### src/rtl/seven_seg_scanner_pkg.sv
// seven_seg_scanner_pkg: shared constants, FSM states, segment table and BCD helper
package seven_seg_scanner_pkg;
  localparam int NUM_DIGITS = 4;
  localparam int BCD_W = 4;
  localparam logic [13:0] MAX_VALUE = 14'd9999;
  typedef enum logic [1:0] {IDLE, CONV, DONE} state_t;
  localparam logic [9:0][6:0] SEG_TABLE = {
    7'h6F, 7'h7F, 7'h07, 7'h7D, 7'h6D, 7'h66, 7'h4F, 7'h5B, 7'h06, 7'h3F
  };
  function automatic logic [15:0] add3(input logic [15:0] b);
    logic [15:0] r;
    r = b;
    for (int i = 0; i < NUM_DIGITS; i++)
      r[BCD_W*i +: BCD_W] = b[BCD_W*i +: BCD_W] >= 4'd5 ? b[BCD_W*i +: BCD_W] + 4'd3 : b[BCD_W*i +: BCD_W];
    return r;
  endfunction
endpackage

### src/rtl/seven_seg_scanner_if.sv
// seven_seg_scanner_if: load/value handshake and display pin bundle
interface seven_seg_scanner_if;
  logic        load;
  logic [13:0] value;
  logic [3:0]  dp_mask;
  logic        busy;
  logic [3:0]  an;
  logic [6:0]  seg;
  logic        dp;
  modport master (output load, value, dp_mask, input busy, an, seg, dp);
  modport slave (input load, value, dp_mask, output busy, an, seg, dp);
endinterface

### src/rtl/seven_seg_scanner_bin2bcd_seq.sv
// bin2bcd_seq: sequential double-dabble converter, one bit per cycle, saturating at 9999
module bin2bcd_seq
  import seven_seg_scanner_pkg::*;
(
  input  logic        clk,
  input  logic        rst,
  input  logic        start,
  input  logic [13:0] bin,
  output logic        busy,
  output logic        done,
  output logic [15:0] bcd
);
  state_t state, state_n;
  logic [13:0] sh;
  logic [3:0]  cnt;
  always_ff @(posedge clk or posedge rst)
    if (rst) state <= IDLE;
    else state <= state_n;
  always_comb begin
    state_n = state == IDLE ? (start ? CONV : IDLE) :
              state == CONV ? (cnt == 4'd13 ? DONE : CONV) : IDLE;
    busy = state != IDLE;
    done = state == DONE;
  end
  always_ff @(posedge clk or posedge rst)
    if (rst) begin
      sh  <= '0;
      bcd <= '0;
      cnt <= '0;
    end else if (state == IDLE && start) begin
      sh  <= bin > MAX_VALUE ? MAX_VALUE : bin;
      bcd <= '0;
      cnt <= '0;
    end else if (state == CONV) begin
      {bcd, sh} <= {add3(bcd), sh} << 1;
      cnt <= cnt + 4'd1;
    end
endmodule

### src/rtl/seven_seg_scanner.sv
// seven_seg_scanner: 4-digit multiplexed 7-segment driver with BCD conversion and blank gap
module seven_seg_scanner
  import seven_seg_scanner_pkg::*;
#(
  parameter int SLOT_CYCLES  = 100000,
  parameter int BLANK_CYCLES = 1000,
  parameter bit ACTIVE_LOW   = 1'b1
) (
  input logic clk,
  input logic rst,
  seven_seg_scanner_if.slave bus
);
  localparam int CW = $clog2(SLOT_CYCLES);
  logic          start, done, busy, on, dp_h;
  logic [15:0]   bcd, dig;
  logic [3:0]    dp_pend, dpm, lit, show, an_h;
  logic [6:0]    seg_h;
  logic [CW-1:0] cnt;
  logic [1:0]    idx;
  assign start = bus.load & ~busy;
  assign bus.busy = busy;
  bin2bcd_seq u_conv (
    .clk(clk), .rst(rst), .start(start), .bin(bus.value),
    .busy(busy), .done(done), .bcd(bcd)
  );
  for (genvar k = 0; k < NUM_DIGITS; k++) begin : g_lit
    assign lit[k] = |dig[BCD_W*k +: BCD_W] | dpm[k];
  end
  always_ff @(posedge clk or posedge rst)
    if (rst) begin
      dp_pend <= '0;
      dpm     <= '0;
      dig     <= '0;
    end else begin
      if (start) dp_pend <= bus.dp_mask;
      if (done) begin
        dig <= bcd;
        dpm <= dp_pend;
      end
    end
  always_ff @(posedge clk or posedge rst)
    if (rst) begin
      cnt <= '0;
      idx <= '0;
    end else begin
      cnt <= cnt == CW'(SLOT_CYCLES - 1) ? '0 : cnt + 1'b1;
      if (cnt == CW'(SLOT_CYCLES - 1)) idx <= idx + 2'd1;
    end
  always_comb begin
    show  = {lit[3], |lit[3:2], |lit[3:1], 1'b1};
    on    = cnt >= CW'(BLANK_CYCLES) && show[idx];
    an_h  = on ? 4'b0001 << idx : 4'b0000;
    seg_h = on ? SEG_TABLE[dig[{idx, 2'b00} +: 4]] : 7'h00;
    dp_h  = on & dpm[idx];
  end
  always_ff @(posedge clk or posedge rst)
    if (rst) begin
      bus.an  <= {4{ACTIVE_LOW}};
      bus.seg <= {7{ACTIVE_LOW}};
      bus.dp  <= ACTIVE_LOW;
    end else begin
      bus.an  <= an_h ^ {4{ACTIVE_LOW}};
      bus.seg <= seg_h ^ {7{ACTIVE_LOW}};
      bus.dp  <= dp_h ^ ACTIVE_LOW;
    end
endmodule

### src/flat_wrapper.sv
// flat-port wrapper written by rule: the top's interface ports become plain ports
module seven_seg_scanner_flat import seven_seg_scanner_pkg::*;
#(
  parameter int SLOT_CYCLES  = 100000,
  parameter int BLANK_CYCLES = 1000,
  parameter bit ACTIVE_LOW   = 1'b1
)
  (clk, rst, bus_load, bus_value, bus_dp_mask, bus_busy, bus_an, bus_seg, bus_dp);
  seven_seg_scanner_if bus_i ();
  input logic clk;
  input logic rst;
  input wire logic [$bits(bus_i.load)-1:0] bus_load;
  input wire logic [$bits(bus_i.value)-1:0] bus_value;
  input wire logic [$bits(bus_i.dp_mask)-1:0] bus_dp_mask;
  output wire logic [$bits(bus_i.busy)-1:0] bus_busy;
  output wire logic [$bits(bus_i.an)-1:0] bus_an;
  output wire logic [$bits(bus_i.seg)-1:0] bus_seg;
  output wire logic [$bits(bus_i.dp)-1:0] bus_dp;
  assign bus_i.load = bus_load;
  assign bus_i.value = bus_value;
  assign bus_i.dp_mask = bus_dp_mask;
  assign bus_busy = bus_i.busy;
  assign bus_an = bus_i.an;
  assign bus_seg = bus_i.seg;
  assign bus_dp = bus_i.dp;
  seven_seg_scanner #(.SLOT_CYCLES(SLOT_CYCLES), .BLANK_CYCLES(BLANK_CYCLES), .ACTIVE_LOW(ACTIVE_LOW)) u_core (.clk(clk), .rst(rst), .bus(bus_i));
endmodule
### config.mk
export PLATFORM = asap7
export DESIGN_NAME = seven_seg_scanner_flat
export DESIGN_NICKNAME = d
export VERILOG_FILES = /design/src/rtl/seven_seg_scanner_pkg.sv /design/src/rtl/seven_seg_scanner_if.sv /design/src/rtl/seven_seg_scanner_bin2bcd_seq.sv /design/src/rtl/seven_seg_scanner.sv /design/src/flat_wrapper.sv
export SDC_FILE = /design/constraint.sdc
export NUM_CORES = 1
export LEC_CHECK = 0
export BUFFER_PORTS_ARGS = -buffer_cell BUFx2_ASAP7_75t_R
export CAP_MARGIN = 40
export CORE_MARGIN = 1
export CORE_UTILIZATION = 40
export CORNER = BC
export CTS_CLUSTER_DIAMETER = 15
export DETAILED_ROUTE_END_ITERATION = 16
export PLACE_DENSITY = 0.56
export SYNTH_ARGS = -nofsm -noshare
export SYNTH_HDL_FRONTEND = slang
export SYNTH_HIERARCHICAL = 1
export SYNTH_MINIMUM_KEEP_SIZE = 0
export SYNTH_SLANG_ARGS = --single-unit
### constraint.sdc
# times in ps, capacitances in fF
create_clock -name clk -period 380 [get_ports clk]
set_input_delay 19 -clock clk [delete_from_list [all_inputs] [get_ports clk]]
set_output_delay 19 -clock clk [all_outputs]
set_load 0.5 [all_outputs]
### asap7_excerpts/config.mk
# From asap7/config.mk (excerpt)
# The design's config.mk overrides what is set with ?=.
export DONT_USE_CELLS          = *x1p*_ASAP7* *xp*_ASAP7*
export DONT_USE_CELLS          += SDF* ICG*
export IO_PLACER_H             ?= M4
export IO_PLACER_V             ?= M5
export MIN_ROUTING_LAYER       ?= M2
export MIN_CLK_ROUTING_LAYER   ?= M4
export MAX_ROUTING_LAYER       ?= M7
### asap7_excerpts/tech.lef
# From asap7/lef/asap7_tech_1x_201209.lef (excerpt)
LAYER M2
  TYPE ROUTING ;
  DIRECTION HORIZONTAL ;
  WIDTH 0.018 ;
  PITCH 0.045 0.036 ;
END M2
LAYER M3
  TYPE ROUTING ;
  DIRECTION VERTICAL ;
  PITCH 0.036 ;
  WIDTH 0.018 ;
END M3
LAYER M4
  TYPE ROUTING ;
  DIRECTION HORIZONTAL ;
  PITCH 0.048 ;
  WIDTH 0.024 ;
END M4
LAYER M5
  TYPE ROUTING ;
  DIRECTION VERTICAL ;
  PITCH 0.048 ;
  WIDTH 0.024 ;
END M5
LAYER M6
  TYPE ROUTING ;
  DIRECTION HORIZONTAL ;
  PITCH 0.064 ;
  WIDTH 0.032 ;
END M6
LAYER M7
  TYPE ROUTING ;
  DIRECTION VERTICAL ;
  PITCH 0.064 ;
  WIDTH 0.032 ;
  TYPE ROUTING ;
  DIRECTION VERTICAL ;
END M7
# From asap7/lef/asap7sc7p5t_28_R_1x_220121a.lef (excerpt)
SITE asap7sc7p5t
  CLASS CORE ;
  SIZE 0.054 BY 0.270 ;
END asap7sc7p5t
### asap7_excerpts/setRC.tcl
# From asap7/setRC.tcl (excerpt)
# Resistance in kohm and capacitance in fF, per um of wire. Final timing uses extracted values instead.
set_layer_rc -layer M2 -resistance 4.62311E-02 -capacitance 1.84542E-01
set_layer_rc -layer M3 -resistance 3.63251E-02 -capacitance 1.53955E-01
set_layer_rc -layer M4 -resistance 2.03083E-02 -capacitance 1.89434E-01
set_layer_rc -layer M5 -resistance 1.93005E-02 -capacitance 1.71593E-01
set_layer_rc -layer M6 -resistance 1.18619E-02 -capacitance 1.76146E-01
set_layer_rc -layer M7 -resistance 1.25311E-02 -capacitance 1.47030E-01
set_wire_rc -signal -resistance 3.23151E-02 -capacitance 1.73323E-01
set_wire_rc -clock -resistance 5.13971E-02 -capacitance 1.44549E-01
### asap7_excerpts/cells.lib
/* An excerpt, not the whole library; the values are those that the flow read. It holds, for a
   selection of cell families, the type with the most total area after synthesis of run 1. Some
   cells of the worst setup path after layout of run 1 are included. Some of that path's arcs have
   their delay table, in full. Of an arc's conditions, only those that set its delay on the path are
   kept. Units and nominal conditions, the same in each file, are given once. Other cells,
   attributes and tables are omitted. */
/* asap7/lib/NLDM/asap7sc7p5t_AO_RVT_FF_nldm_211120.lib.gz */
library (asap7sc7p5t_AO_RVT_FF_nldm_211120) {
  delay_model : table_lookup;
  capacitive_load_unit (1,ff);
  leakage_power_unit : "1pW";
  time_unit : "1ps";
  voltage_unit : "1V";
  input_threshold_pct_fall : 50;
  input_threshold_pct_rise : 50;
  nom_temperature : 0;
  nom_voltage : 0.77;
  output_threshold_pct_fall : 50;
  output_threshold_pct_rise : 50;
  slew_lower_threshold_pct_fall : 10;
  slew_lower_threshold_pct_rise : 10;
  slew_upper_threshold_pct_fall : 90;
  slew_upper_threshold_pct_rise : 90;
  operating_conditions (PVT_0P77V_0C) {
    process : 1;
    temperature : 0;
    voltage : 0.77;
  }
  lu_table_template (delay_template_7x7_x1) {
    variable_1 : input_net_transition;
    variable_2 : total_output_net_capacitance;
  }
  cell (AO21x1_ASAP7_75t_R) {
    area : 0.08748;
    leakage_power () {
      value : 82.0151;
    }
    pin (Y) {
      direction : output;
      function : "(A1 * A2) + (B)";
      max_capacitance : 46.08;
    }
    pin (A1) {
      direction : input;
      capacitance : 0.620008;
      rise_capacitance : 0.620008;
      fall_capacitance : 0.611597;
    }
    pin (A2) {
      direction : input;
      capacitance : 0.634173;
      rise_capacitance : 0.634173;
      fall_capacitance : 0.634001;
    }
    pin (B) {
      direction : input;
      capacitance : 0.634463;
      rise_capacitance : 0.626818;
      fall_capacitance : 0.634463;
    }
  }
  cell (AO221x1_ASAP7_75t_R) {
    area : 0.1458;
    pin (Y) {
      direction : output;
      function : "(A1 * A2) + (B1 * B2) + (C)";
      max_capacitance : 46.08;
      timing () {
        related_pin : "C";
        timing_sense : positive_unate;
        timing_type : combinational;
        when : "(A1 * !A2 * B1 * !B2)";
        cell_fall (delay_template_7x7_x1) {
          index_1 ("5, 10, 20, 40, 80, 160, 320");
          index_2 ("0.72, 1.44, 2.88, 5.76, 11.52, 23.04, 46.08");
          values ( \
            "20.9785, 23.5442, 27.8095, 35.2134, 48.896, 75.6456, 128.899", \
            "22.1031, 24.6781, 28.9409, 36.3468, 50.0355, 76.7738, 130.036", \
            "24.3661, 26.9338, 31.2034, 38.6154, 52.3054, 79.046, 132.306", \
            "28.2095, 30.8302, 35.1951, 42.6487, 56.3436, 83.0767, 136.345", \
            "34.0068, 36.7538, 41.2167, 48.8218, 62.7163, 89.6263, 142.861", \
            "42.6049, 45.5528, 50.1804, 57.9306, 71.8951, 98.8605, 152.445", \
            "55.3827, 58.6774, 63.7571, 71.9128, 86.1203, 113.055, 166.373" \
          );
        }
      }
    }
    pin (A1) {
      direction : input;
      capacitance : 0.524398;
      rise_capacitance : 0.51688;
      fall_capacitance : 0.524398;
    }
    pin (A2) {
      direction : input;
      capacitance : 0.490212;
      rise_capacitance : 0.487368;
      fall_capacitance : 0.490212;
    }
    pin (B1) {
      direction : input;
      capacitance : 0.570435;
      rise_capacitance : 0.570421;
      fall_capacitance : 0.570435;
    }
    pin (B2) {
      direction : input;
      capacitance : 0.537586;
      rise_capacitance : 0.537586;
      fall_capacitance : 0.532511;
    }
    pin (C) {
      direction : input;
      capacitance : 0.534412;
      rise_capacitance : 0.526688;
      fall_capacitance : 0.534412;
    }
  }
}
/* asap7/lib/NLDM/asap7sc7p5t_INVBUF_RVT_FF_nldm_220122.lib.gz */
library (asap7sc7p5t_INVBUF_RVT_FF_nldm_211120) {
  lu_table_template (delay_template_7x7_x1) {
    variable_1 : input_net_transition;
    variable_2 : total_output_net_capacitance;
  }
  cell (INVx1_ASAP7_75t_R) {
    area : 0.04374;
    pin (Y) {
      direction : output;
      function : "!A";
      max_capacitance : 46.08;
      timing () {
        related_pin : "A";
        timing_sense : negative_unate;
        timing_type : combinational;
        cell_fall (delay_template_7x7_x1) {
          index_1 ("5, 10, 20, 40, 80, 160, 320");
          index_2 ("0.72, 1.44, 2.88, 5.76, 11.52, 23.04, 46.08");
          values ( \
            "4.69356, 6.37879, 9.72935, 16.3992, 29.7051, 56.2699, 109.458", \
            "5.91043, 7.93671, 11.3697, 17.9746, 31.2557, 57.8164, 110.967", \
            "7.4414, 10.1602, 14.3589, 21.2492, 34.4354, 61.0358, 114.182", \
            "9.35102, 13.0167, 18.6943, 27.2499, 40.9069, 67.4718, 120.526", \
            "11.6061, 16.525, 24.021, 35.6269, 53.035, 80.1167, 133.667", \
            "14.0438, 20.6049, 30.6629, 45.8437, 69.4384, 104.651, 159.314", \
            "15.9662, 24.7547, 38.2493, 58.9832, 90.5531, 137.12, 207.424" \
          );
        }
      }
    }
    pin (A) {
      direction : input;
      capacitance : 0.683716;
      rise_capacitance : 0.683678;
      fall_capacitance : 0.683716;
    }
  }
}
/* asap7/lib/NLDM/asap7sc7p5t_SIMPLE_RVT_FF_nldm_211120.lib.gz */
library (asap7sc7p5t_SIMPLE_RVT_FF_nldm_250407) {
  cell (NAND2x1_ASAP7_75t_R) {
    area : 0.08748;
    cell_leakage_power : 73.0228;
    leakage_power () {
      value : 73.0228;
    }
    pin (Y) {
      direction : output;
      function : "(!A) + (!B)";
      max_capacitance : 46.08;
    }
    pin (A) {
      direction : input;
      capacitance : 1.07898;
      rise_capacitance : 1.07898;
      fall_capacitance : 1.04531;
    }
    pin (B) {
      direction : input;
      capacitance : 1.08055;
      rise_capacitance : 1.07894;
      fall_capacitance : 1.08055;
    }
  }
}
/* asap7/lib/NLDM/asap7sc7p5t_SEQ_RVT_FF_nldm_220123.lib */
library (asap7sc7p5t_SEQ_RVT_FF_nldm_220123) {
  cell (DFFASRHQNx1_ASAP7_75t_R) {
    area : 0.37908;
    leakage_power () {
      value : 190.671;
    }
    pin (QN) {
      direction : output;
      function : "IQN";
      max_capacitance : 46.08;
    }
    pin (CLK) {
      direction : input;
      capacitance : 0.503152;
      rise_capacitance : 0.503152;
      fall_capacitance : 0.502958;
    }
    pin (D) {
      direction : input;
      capacitance : 0.623429;
      rise_capacitance : 0.623429;
      fall_capacitance : 0.620511;
    }
    pin (RESETN) {
      direction : input;
      capacitance : 0.802909;
      rise_capacitance : 0.802909;
      fall_capacitance : 0.800303;
    }
    pin (SETN) {
      direction : input;
      capacitance : 1.16446;
      rise_capacitance : 1.16211;
      fall_capacitance : 1.16446;
    }
    ff (IQN,IQNN) {
      clear : "!SETN";
      clocked_on : "CLK";
      next_state : "!D";
      preset : "!RESETN";
    }
  }
}
== Use of the excerpt's cells after synthesis of run 1 ==
Cells by type
  DFFASRHQNx1: number 91, area of all instances 34.496 µm²
  NAND2x1: number 39, area of all instances 3.412 µm²
  AO21x1: number 37, area of all instances 3.237 µm²
  INVx1: number 68, area of all instances 2.974 µm²
  AO221x1: number 2, area of all instances 0.292 µm²
  other types (35): number 232, area of all instances 25.238 µm²
  total: number 469, area of all instances 69.649 µm²

== Worst setup path after layout of run 1, arc by arc ==
Extracted parasitics: loads include the wires, and delays are computed at the effective capacitance, not at the whole load.
Start of the path
  path type: reg2reg
  launch clock arrival: 49.7 ps
Arcs
  DFFASRHQNx1: pins CLK->QN, transitions rise->fall, input wire delay 0.0 ps, input slew 21.3 ps, output load 12.95 fF, cell delay 79.2 ps
  NAND2x1: pins A->Y, transitions fall->rise, input wire delay 1.9 ps, input slew 77.2 ps, output load 1.36 fF, cell delay 25.7 ps
  INVx1: pins A->Y, transitions rise->fall, input wire delay 0.1 ps, input slew 27.0 ps, output load 1.15 fF, cell delay 9.9 ps
  NAND2x1: pins B->Y, transitions fall->rise, input wire delay 0.1 ps, input slew 12.0 ps, output load 8.58 fF, cell delay 29.2 ps
  INVx1: pins A->Y, transitions rise->fall, input wire delay 0.4 ps, input slew 58.0 ps, output load 2.86 fF, cell delay 20.9 ps
  AND3x2: pins C->Y, transitions fall->fall, input wire delay 0.3 ps, input slew 27.0 ps, output load 6.65 fF, cell delay 25.8 ps
  OA211x2: pins C->Y, transitions fall->fall, input wire delay 1.7 ps, input slew 22.6 ps, output load 10.48 fF, cell delay 46.1 ps
  AO221x1: pins C->Y, transitions fall->fall, input wire delay 0.4 ps, input slew 35.6 ps, output load 0.70 fF, cell delay 27.3 ps
End of the path
  arrival: 318.7 ps
  required time: 425.2 ps
  path slack: 106.5 ps

==> reports/metrics.cfg, run 1 <==
[critical_path]
r2r_cells=7
path_cells=NAND2x1 > INVx1 > NAND2x1 > INVx1 > AND3x2 > OA211x2 > AO221x1
cp_top_family=simple AND/OR/NAND/NOR gates
crit_slowest_cell=DFFASRHQNx1
required_ps=425
worstPathArrival_ps=319
ff2ff_setup_slack_ps=107
crit_path_start_kind=flip-flop
reg2reg_from=u_core/u_conv/state[0]
crit_fanout=14
cp_num_buf_inv=2
cp_slowest_stage_delay_ps=79
rr_endpoint=u_core/u_conv/sh[0]
end_kind=flip-flop
cp.depth=7
criticalPathCategory=reg2reg

[yosys]
synth.distinct_cells=40
synth-compound-area-share_pct=20.77
yosysMostFrequentCell=DFFASRHQNx1
synth_seq_cells=91
synth_xor_xnor_area_share_pct=4.375
synth_fa_ha_area_share_pct=0.1884
synth_top_area_cell=DFFASRHQNx1
synth_comb_area_leader=compound AO/OA/AOI/OAI gates
yosys-top-cells-area=DFFASRHQNx1, NAND2x1, AO21x1
synth_cells=469
ys_top_cells_by_count=DFFASRHQNx1, INVx1, NAND2x1, AO21x1, OA21x2
syn_area_per_cell_um2=0.1485
ys_seq_area_share_pct=49.53
synth_warnings=34
yosysTopAreaCellShare_pct=49.53
synth-simple-area-share_pct=18.13
netlist_area_um2=69.65
ys_async_sr_fraction_pct=100.0
synth_flop_cell=DFFASRHQNx1

[cts]
insertion_delay_ps=50
root_buffer=BUFx4
htree_levels=3
cts_buffers=9
clkTransAtPathRegs_ps=21
cts.path.max_buffers=2
cts_sinks=91
cts_tree=built

[power]
internal_power_mw=0.8453
power_frac_seq_pct=42.0
p_clk_share_pct=15.1
ir_drop_mv=3.323
power.density_nw_per_um2=16830
combPwrFrac_pct=42.9
p_leak_nw=39.45
netSwitchingPower_mw=0.5258
netSwitchingFraction_pct=38.35

[global_routing]
grt_max_degree=31
grt_use_total_pct=6.701
grt_overflow=0
grt_pass1_vias=4296
grt_pass1_wl_um=2021

[final_layout]
diodes=0
num-nets-final=633
area_growth_syn_to_layout_pct=16.98
drive_above_1_share_pct=29.50
fillers=852

[timing]
maxSlewViolCount=0
hold_violations=0
finalCritPeriodShare_pct=71.97
fmax_mhz=3656
finalCriticalPeriod_ps=273.5
rsz0062_at_grt=false
tns_ps=0
hold-worst-slack_ps=2.171
setup_violations=0
skew_ps=3.879
maxSlewHeadroom_pct=65.91
tightest_slew_ps=109.1

[floorplan]
core.rowCount=48
design.core.area_um2=170.1
die_h_um=15.20
ios=34
dieArea_um2=230.9
start_util_pct=40.96
die_x_um=15.20

[route]
m2_length_um=493
num_vias=4649
wl_per_cell_um=1.682
ant_nets=0
drtPass1Iterations=3
finalWirelength_um=1199
viasPerCell=6.520
wl_m3_um=595
first_iter_violations=95
route.m4.wl_um=83
drc=0

[flow_run]
cap_viol_max_count=0

[placed_design]
place_congestion=0.5473
portBuffers=33
hpwl_um=865.7

[status]
outcome=completed

[min_path]
hold_path_class=in2async

[per-stage QoR]
| stage | instances | instance area [µm²] | total power [mW] | util [%] | setup WS, ps |
|---|---|---|---|---|---|
| global route | 713 | 81.47 | 1.424 | 47.91 | 93.92 |
| floorplan | 558 | 73.54 | 1.105 | - | 102.0 |
| CTS | 711 | 81.33 | 1.376 | 47.82 | 106.4 |
| global placement | 670 | 77.48 | 1.158 | 45.56 | 113.6 |
| finish | 713 | 81.47 | 1.371 | 47.91 | 106.5 |
| detailed placement | 673 | 78.15 | 1.168 | 45.95 | 110.3 |
[cell families after synthesis]
logic type / count (synthesis)
fa+ha+maj: 1
buf+inv: 91
other cells: 2
xor+xnor: 19
flops: 91
compound gates: 128
simple gates: 137
[registers in the layout (all words and copies together) (netlist names)]
name	flops
u_core/bus.seg	7
u_core/dpm	4
u_core/u_conv/state	2
u_core/cnt	17
u_core/u_conv/bcd	16
u_core/idx	2
u_core/bus.dp	1
u_core/dig	16
u_core/u_conv/sh	14
u_core/u_conv/cnt	4
u_core/bus.an	4
u_core/dp_pend	4
[placed cells by master, fill, tap and decap left out, drive strengths merged, types with 2 or more instances in the layout]
cell        n
AND4        9
INV        75
XNOR2      10
OA211      16
BUF        75
AND5        4
NAND2      40
OR2         8
AOI21       2
AO22        4
TIEHI      91
AO222       2
AND2       16
AO32       12
OR5         3
AND3       13
OR4         7
NOR2       20
OAI22      10
AOI211      4
DFFASRHQN  91
AO21       38
OR3        17
AO221       2
OAI21       6
XOR2        9
OA21       29
[what timing repair did]
| item | CTS | global route |
|---|---|---|
| endpoints found under the hold margin | 26 | 2 |
| gates resized for setup | 0 | 0 |
| setup buffers | 0 | 0 |
| setup endpoints to repair | 0 | 0 |
| hold buffers | 22 | 2 |
[final cells by class]
class                           instances  area (µm²)  area share (%)
Multi-Input combinational cell        285       30.27           37.15
Clock buffer                           10       1.094           1.342
Tap cell                               96       2.799           3.436
Tie cell                               91       3.980           4.885
Timing Repair Buffer                   65       5.322           6.532
Clock inverter                          6      0.4811          0.5906
Inverter                               69       3.033           3.722
Sequential cell                        91       34.50           42.34
[worst reg2reg max path, delay by kind of cell (launching register included)]
family,cells,stage delay (ps)
and+or+nand+nor,3,83
DFF,1,79
AOI/OAI and AO/OA,2,75
buffers and inverters,2,31
[per-layer routing]
layer,GRT usage (%),vias up,share of wire [%]
M1,-,1797,-
M2,15.17,2643,41
M3,13.36,188,50
M4,2.233,21,6.9
M5,2.038,0,2.3
M6,0,0,0
M7,0,-,0
[how the worst max path moves through the flow]
stage / to / slack [ps] / startpoint
global placement: u_core/u_conv/sh[0] / 114 / u_core/u_conv/state[0]
detailed placement: u_core/u_conv/sh[0] / 110 / u_core/u_conv/state[0]
global route: u_core/u_conv/sh[0] / 94 / u_core/u_conv/state[0]
CTS: u_core/u_conv/sh[0] / 106 / u_core/u_conv/state[0]
floorplan: u_core/u_conv/sh[0] / 102 / u_core/u_conv/state[1]
finish: u_core/u_conv/sh[0] / 107 / u_core/u_conv/state[0]
[power groups by stage]
stage | registers (mW) | logic [mW] | clock network (mW)
after detailed placement | 0.586 | 0.582 | 0
after floorplan | 0.562 | 0.543 | 0
final | 0.576 | 0.588 | 0.207
after global placement | 0.585 | 0.573 | 0
after global routing | 0.586 | 0.616 | 0.223
after CTS | 0.577 | 0.588 | 0.211
(Power assumes the default switching activity.)
==> inputs of run 2 (changes only) <==
- clock period: 380 -> 290 ps (I/O delays scaled with it)
==> reports/metrics.cfg, run 2 (synthesis gave the netlist of run 1 again) <==
[global_routing]
grt_pass1_vias=4358
grt_use_total_pct=6.810
grt_max_degree=35
grt_overflow=0
grt_pass1_wl_um=2049

[timing]
fmax_mhz=3728
maxSlewHeadroom_pct=54.52
tightest_slew_ps=145.5
finalCritPeriodShare_pct=92.50
hold_violations=0
skew_ps=3.707
setup_ws_ps=21.74
maxSlewViolCount=0
hold-worst-slack_ps=3.834
setup_violations=0
rsz0062_at_grt=false
finalCriticalPeriod_ps=268.3
tns_ps=0

[floorplan]
die_x_um=15.20
ios=34
core.rowCount=48
design.core.area_um2=170.1
dieArea_um2=230.9
start_util_pct=40.96
die_h_um=15.20

[cts]
postCtsSetupRepairBufs=0
htree_levels=3
insertion_delay_ps=49
cts_buffers=9
clkTransAtPathRegs_ps=21
cts_sinks=91
root_buffer=BUFx4
cts.path.max_buffers=2
cts_tree=built

[power]
power_frac_seq_pct=40.3
netSwitchingPower_mw=0.7001
netSwitchingFraction_pct=37.96
internal_power_mw=1.144
p_leak_nw=39.52
ir_drop_mv=4.881
combPwrFrac_pct=44.2
p_clk_share_pct=15.5
power.density_nw_per_um2=22510

[placed_design]
placedCellCount=673
portBuffers=33
place_congestion=0.5237
post-place-ws_ps=38.40
hpwl_um=848.2

[final_layout]
multiInputGateArea_um2=30.27
layout_common_cells=DFFASRHQNx1, TIEHIx1, BUFx2, INVx1, NAND2x1
regArea_um2=34.50
area_growth_syn_to_layout_pct=17.67
largest_reg_flops=17
fillers=894
largestRegisters=u_core/cnt (17), u_core/dig (16), u_core/u_conv/bcd (16)
regMostFlops=u_core/cnt
diodes=0
instances_no_fill=724
drive_above_1_share_pct=30.73
num-nets-final=644

[min_path]
hold_path_class=in2reg

[route]
drtPass1Iterations=4
first_iter_violations=118
num_vias=4703
wl_m3_um=614
viasPerCell=6.496
ant_nets=0
route.m4.wl_um=74
drc=0
m2_length_um=493
wl_per_cell_um=1.670
highest_layer=M5
finalWirelength_um=1209

[critical_path]
required_ps=326
crit_fanout=11
criticalPathCategory=reg2reg
end_kind=flip-flop
worstPathArrival_ps=305
crit_path_start_kind=flip-flop

[flow_run]
cap_viol_max_count=0

[status]
outcome=completed

==> run 2: power groups by stage <==
stage	Combinational [mW]	Sequential (mW)	Clock, mW
finish	0.816	0.744	0.285
global route	0.855	0.756	0.302
CTS	0.814	0.744	0.288
detailed placement	0.773	0.757	0
global placement	0.768	0.755	0
floorplan	0.711	0.737	0
==> run 2: final cells by class <==
type | count | area share [%]
clock buffers | 11 | 1.494
tie cells | 91 | 4.857
well taps | 96 | 3.416
multi-input cells | 285 | 36.93
flip-flops and latches | 91 | 42.09
repair buffers | 76 | 6.974
clock inverters | 5 | 0.5337
inverters | 69 | 3.700
==> run 2: per-layer routing <==
layer	track usage (%)	up-vias
M5	1.984	0
M6	0	0
M3	13.59	186
M7	0	-
M2	15.69	2669
M1	-	1819
M4	2.061	29
==> run 2: worst max-delay path, stage by stage, from the launching register on <==
cell	delay (ps)
DFFASRHQNx1	47
NAND2x1	16
INVx1	9
NAND2x1	30
INVx1	42
AND3x2	33
OA211x2	46
AOI211x1	14
BUFx2	16
==> run 2: through the flow <==
stage	util [%]	cell area (µm²)	total power [mW]
floorplan	-	73.54	1.448
global placement	45.71	77.74	1.523
detailed placement	45.71	77.74	1.529
CTS	48.19	81.95	1.846
global route	48.19	81.95	1.914
finish	48.19	81.95	1.844
==> run 2: repair_timing <==
action,CTS,global route
gates resized for setup,0,0
hold buffers,35,0
endpoints found under the hold margin,24,0
==> run 2: path summary, 6_finish.rpt <==
kind	startpoint	to	slack [ps]	cells after the start
max in group asynchronous	rst	u_core/bus.seg[1]	203	5
hold / removal	bus_value[0]	u_core/u_conv/sh[0]	4	4
setup reg to reg	u_core/u_conv/state[0]	u_core/u_conv/sh[5]	22	8
hold reg to reg	u_core/u_conv/sh[13]	u_core/u_conv/bcd[0]	39	1
setup / recovery	u_core/u_conv/state[0]	u_core/u_conv/sh[5]	22	8
min in group asynchronous	rst	u_core/dp_pend[0]	10	4
==> inputs of run 3 (changes only) <==
- CAP_MARGIN: 40 -> 25
- CORE_UTILIZATION: 40 -> 61
- PLACE_DENSITY: 0.56 -> 0.79
==> reports/metrics.cfg, run 3 (synthesis gave the netlist of run 1 again) <==
[floorplan]
dieArea_um2=160.9
start_util_pct=62.18
die_x_um=12.69
core.rowCount=39
die_h_um=12.69
ios=34
design.core.area_um2=112.0

[status]
outcome=completed

[global_routing]
gr-max-usage-layer=M2
grt_overflow=0
grt_max_degree=36
grt.m3_usage_pct=19.47
grt_pass1_wl_um=1980
m4_usage_pct=2.258
grtUsagem2_pct=20.10
grt_use_total_pct=9.121
grt_pass1_vias=4384

[placed_design]
portBuffers=33
post-place-ws_ps=45.21
hpwl_um=835.1
place_congestion=0.5427

[final_layout]
area_growth_syn_to_layout_pct=16.12
drive_above_1_share_pct=29.38
regArea_um2=34.50
largest_reg_flops=17
layout_common_cells=DFFASRHQNx1, TIEHIx1, INVx1, BUFx2, NAND2x1
diodes=0
fillers=570
regMostFlops=u_core/cnt
multiInputGateArea_um2=30.27
fin_util_pct=72.20
num-nets-final=633
largestRegisters=u_core/cnt (17), u_core/dig (16), u_core/u_conv/bcd (16)

[power]
netSwitchingFraction_pct=37.03
internal_power_mw=1.155
p_clk_share_pct=15.8
combPwrFrac_pct=43.5
netSwitchingPower_mw=0.6789
power_frac_seq_pct=40.7
p_leak_nw=39.41
power.density_nw_per_um2=22670
ir_drop_mv=8.000

[timing]
finalCritPeriodShare_pct=86.48
skew_ps=2.812
maxSlewHeadroom_pct=51.48
fmax_mhz=3987
rsz0062_at_grt=false
setup_ws_ps=39.19
hold-worst-slack_ps=0.9993
finalCriticalPeriod_ps=250.8
setup_violations=0
tns_ps=0
maxSlewViolCount=0
hold_violations=0
tightest_slew_ps=155.3

[route]
ant_nets=0
drtPass1Iterations=4
route.m4.wl_um=113
num_vias=4763
drc=0
finalWirelength_um=1152
wl_m3_um=608
viasPerCell=6.863
wl_per_cell_um=1.660
m2_length_um=399
first_iter_violations=102

[cts]
cts_buffers=9
clkTransAtPathRegs_ps=19
cts_tree=built
htree_levels=3
insertion_delay_ps=48
cts_sinks=91
cts_hold_buffers=25
postCtsSetupRepairBufs=0
root_buffer=BUFx4
cts_resized=0
cts.path.max_buffers=2

[critical_path]
reg2reg_from=u_core/u_conv/state[1]
crit_path_start_kind=flip-flop
r2r_cells=7
crit_fanout=11
ff2ff_setup_slack_ps=39
rr_endpoint=u_core/u_conv/sh[0]
required_ps=334
worstPathArrival_ps=295
criticalPathCategory=reg2reg
end_kind=flip-flop

[min_path]
hold_path_depth=4
hold_path_class=in2reg
hp-start=bus_value[7]
hold_path_end=u_core/u_conv/sh[7]

[flow_run]
cap_viol_max_count=0

## run 3: cell count changes in the layout (fill, tap and decap cells not counted)
cell	before	now
BUFx2	69	60
BUFx3	7	4
INVx4	3	0
BUFx8	0	2
BUFx12	1	2
BUFx6f	1	2
INVx5	1	0
## run 3: cell type report
cell class / instances / share of cell area (%)
repair buffers: 65 / 6.310
well taps: 78 / 2.812
multi-input cells: 285 / 37.43
tie cells: 91 / 4.922
flip-flops and latches: 91 / 42.65
clock buffers: 14 / 2.037
clock inverters: 1 / 0.09014
inverters: 69 / 3.750
## run 3: per-layer routing
metal  up-vias  part of all wire, %
M1        1796                    -
M3         310                   53
M2        2627                   35
M5           0                  2.6
M7           -                    0
M4          30                  9.8
M6           0                    0
## run 3: how the worst max path moves through the flow
stage / endpoint / from
2_1_floorplan: u_core/u_conv/sh[0] / u_core/u_conv/state[1]
3_3_place_gp: u_core/u_conv/sh[0] / u_core/u_conv/state[1]
3_5_place_dp: u_core/u_conv/sh[0] / u_core/u_conv/state[1]
4_1_cts: u_core/u_conv/sh[0] / u_core/u_conv/state[1]
5_1_grt: u_core/u_conv/sh[0] / u_core/u_conv/state[1]
6_report: u_core/u_conv/sh[0] / u_core/u_conv/state[1]
## run 3: power groups by stage
stage	registers, mW	logic (mW)	clock network (mW)
5_1_grt	0.756	0.833	0.303
3_3_place_gp	0.753	0.759	0
6_report	0.747	0.797	0.290
3_5_place_dp	0.758	0.772	0
4_1_cts	0.746	0.792	0.290
2_1_floorplan	0.737	0.711	0
## run 3: per-stage QoR
step / power [mW] / area (µm²) / instances
floorplan: 1.448 / 73.54 / 558
finish: 1.833 / 80.88 / 694
global placement: 1.512 / 77.10 / 653
global route: 1.892 / 80.88 / 694
detailed placement: 1.529 / 77.33 / 654
CTS: 1.828 / 80.88 / 694
## run 3: worst max-delay path: stages, from the launching register on
cell and delay [ps]:
DFFASRHQNx1 50, NAND2x1 14, INVx1 8, NAND2x1 29, INVx1 40, AND3x2 33
OA211x2 46, AO221x1 27
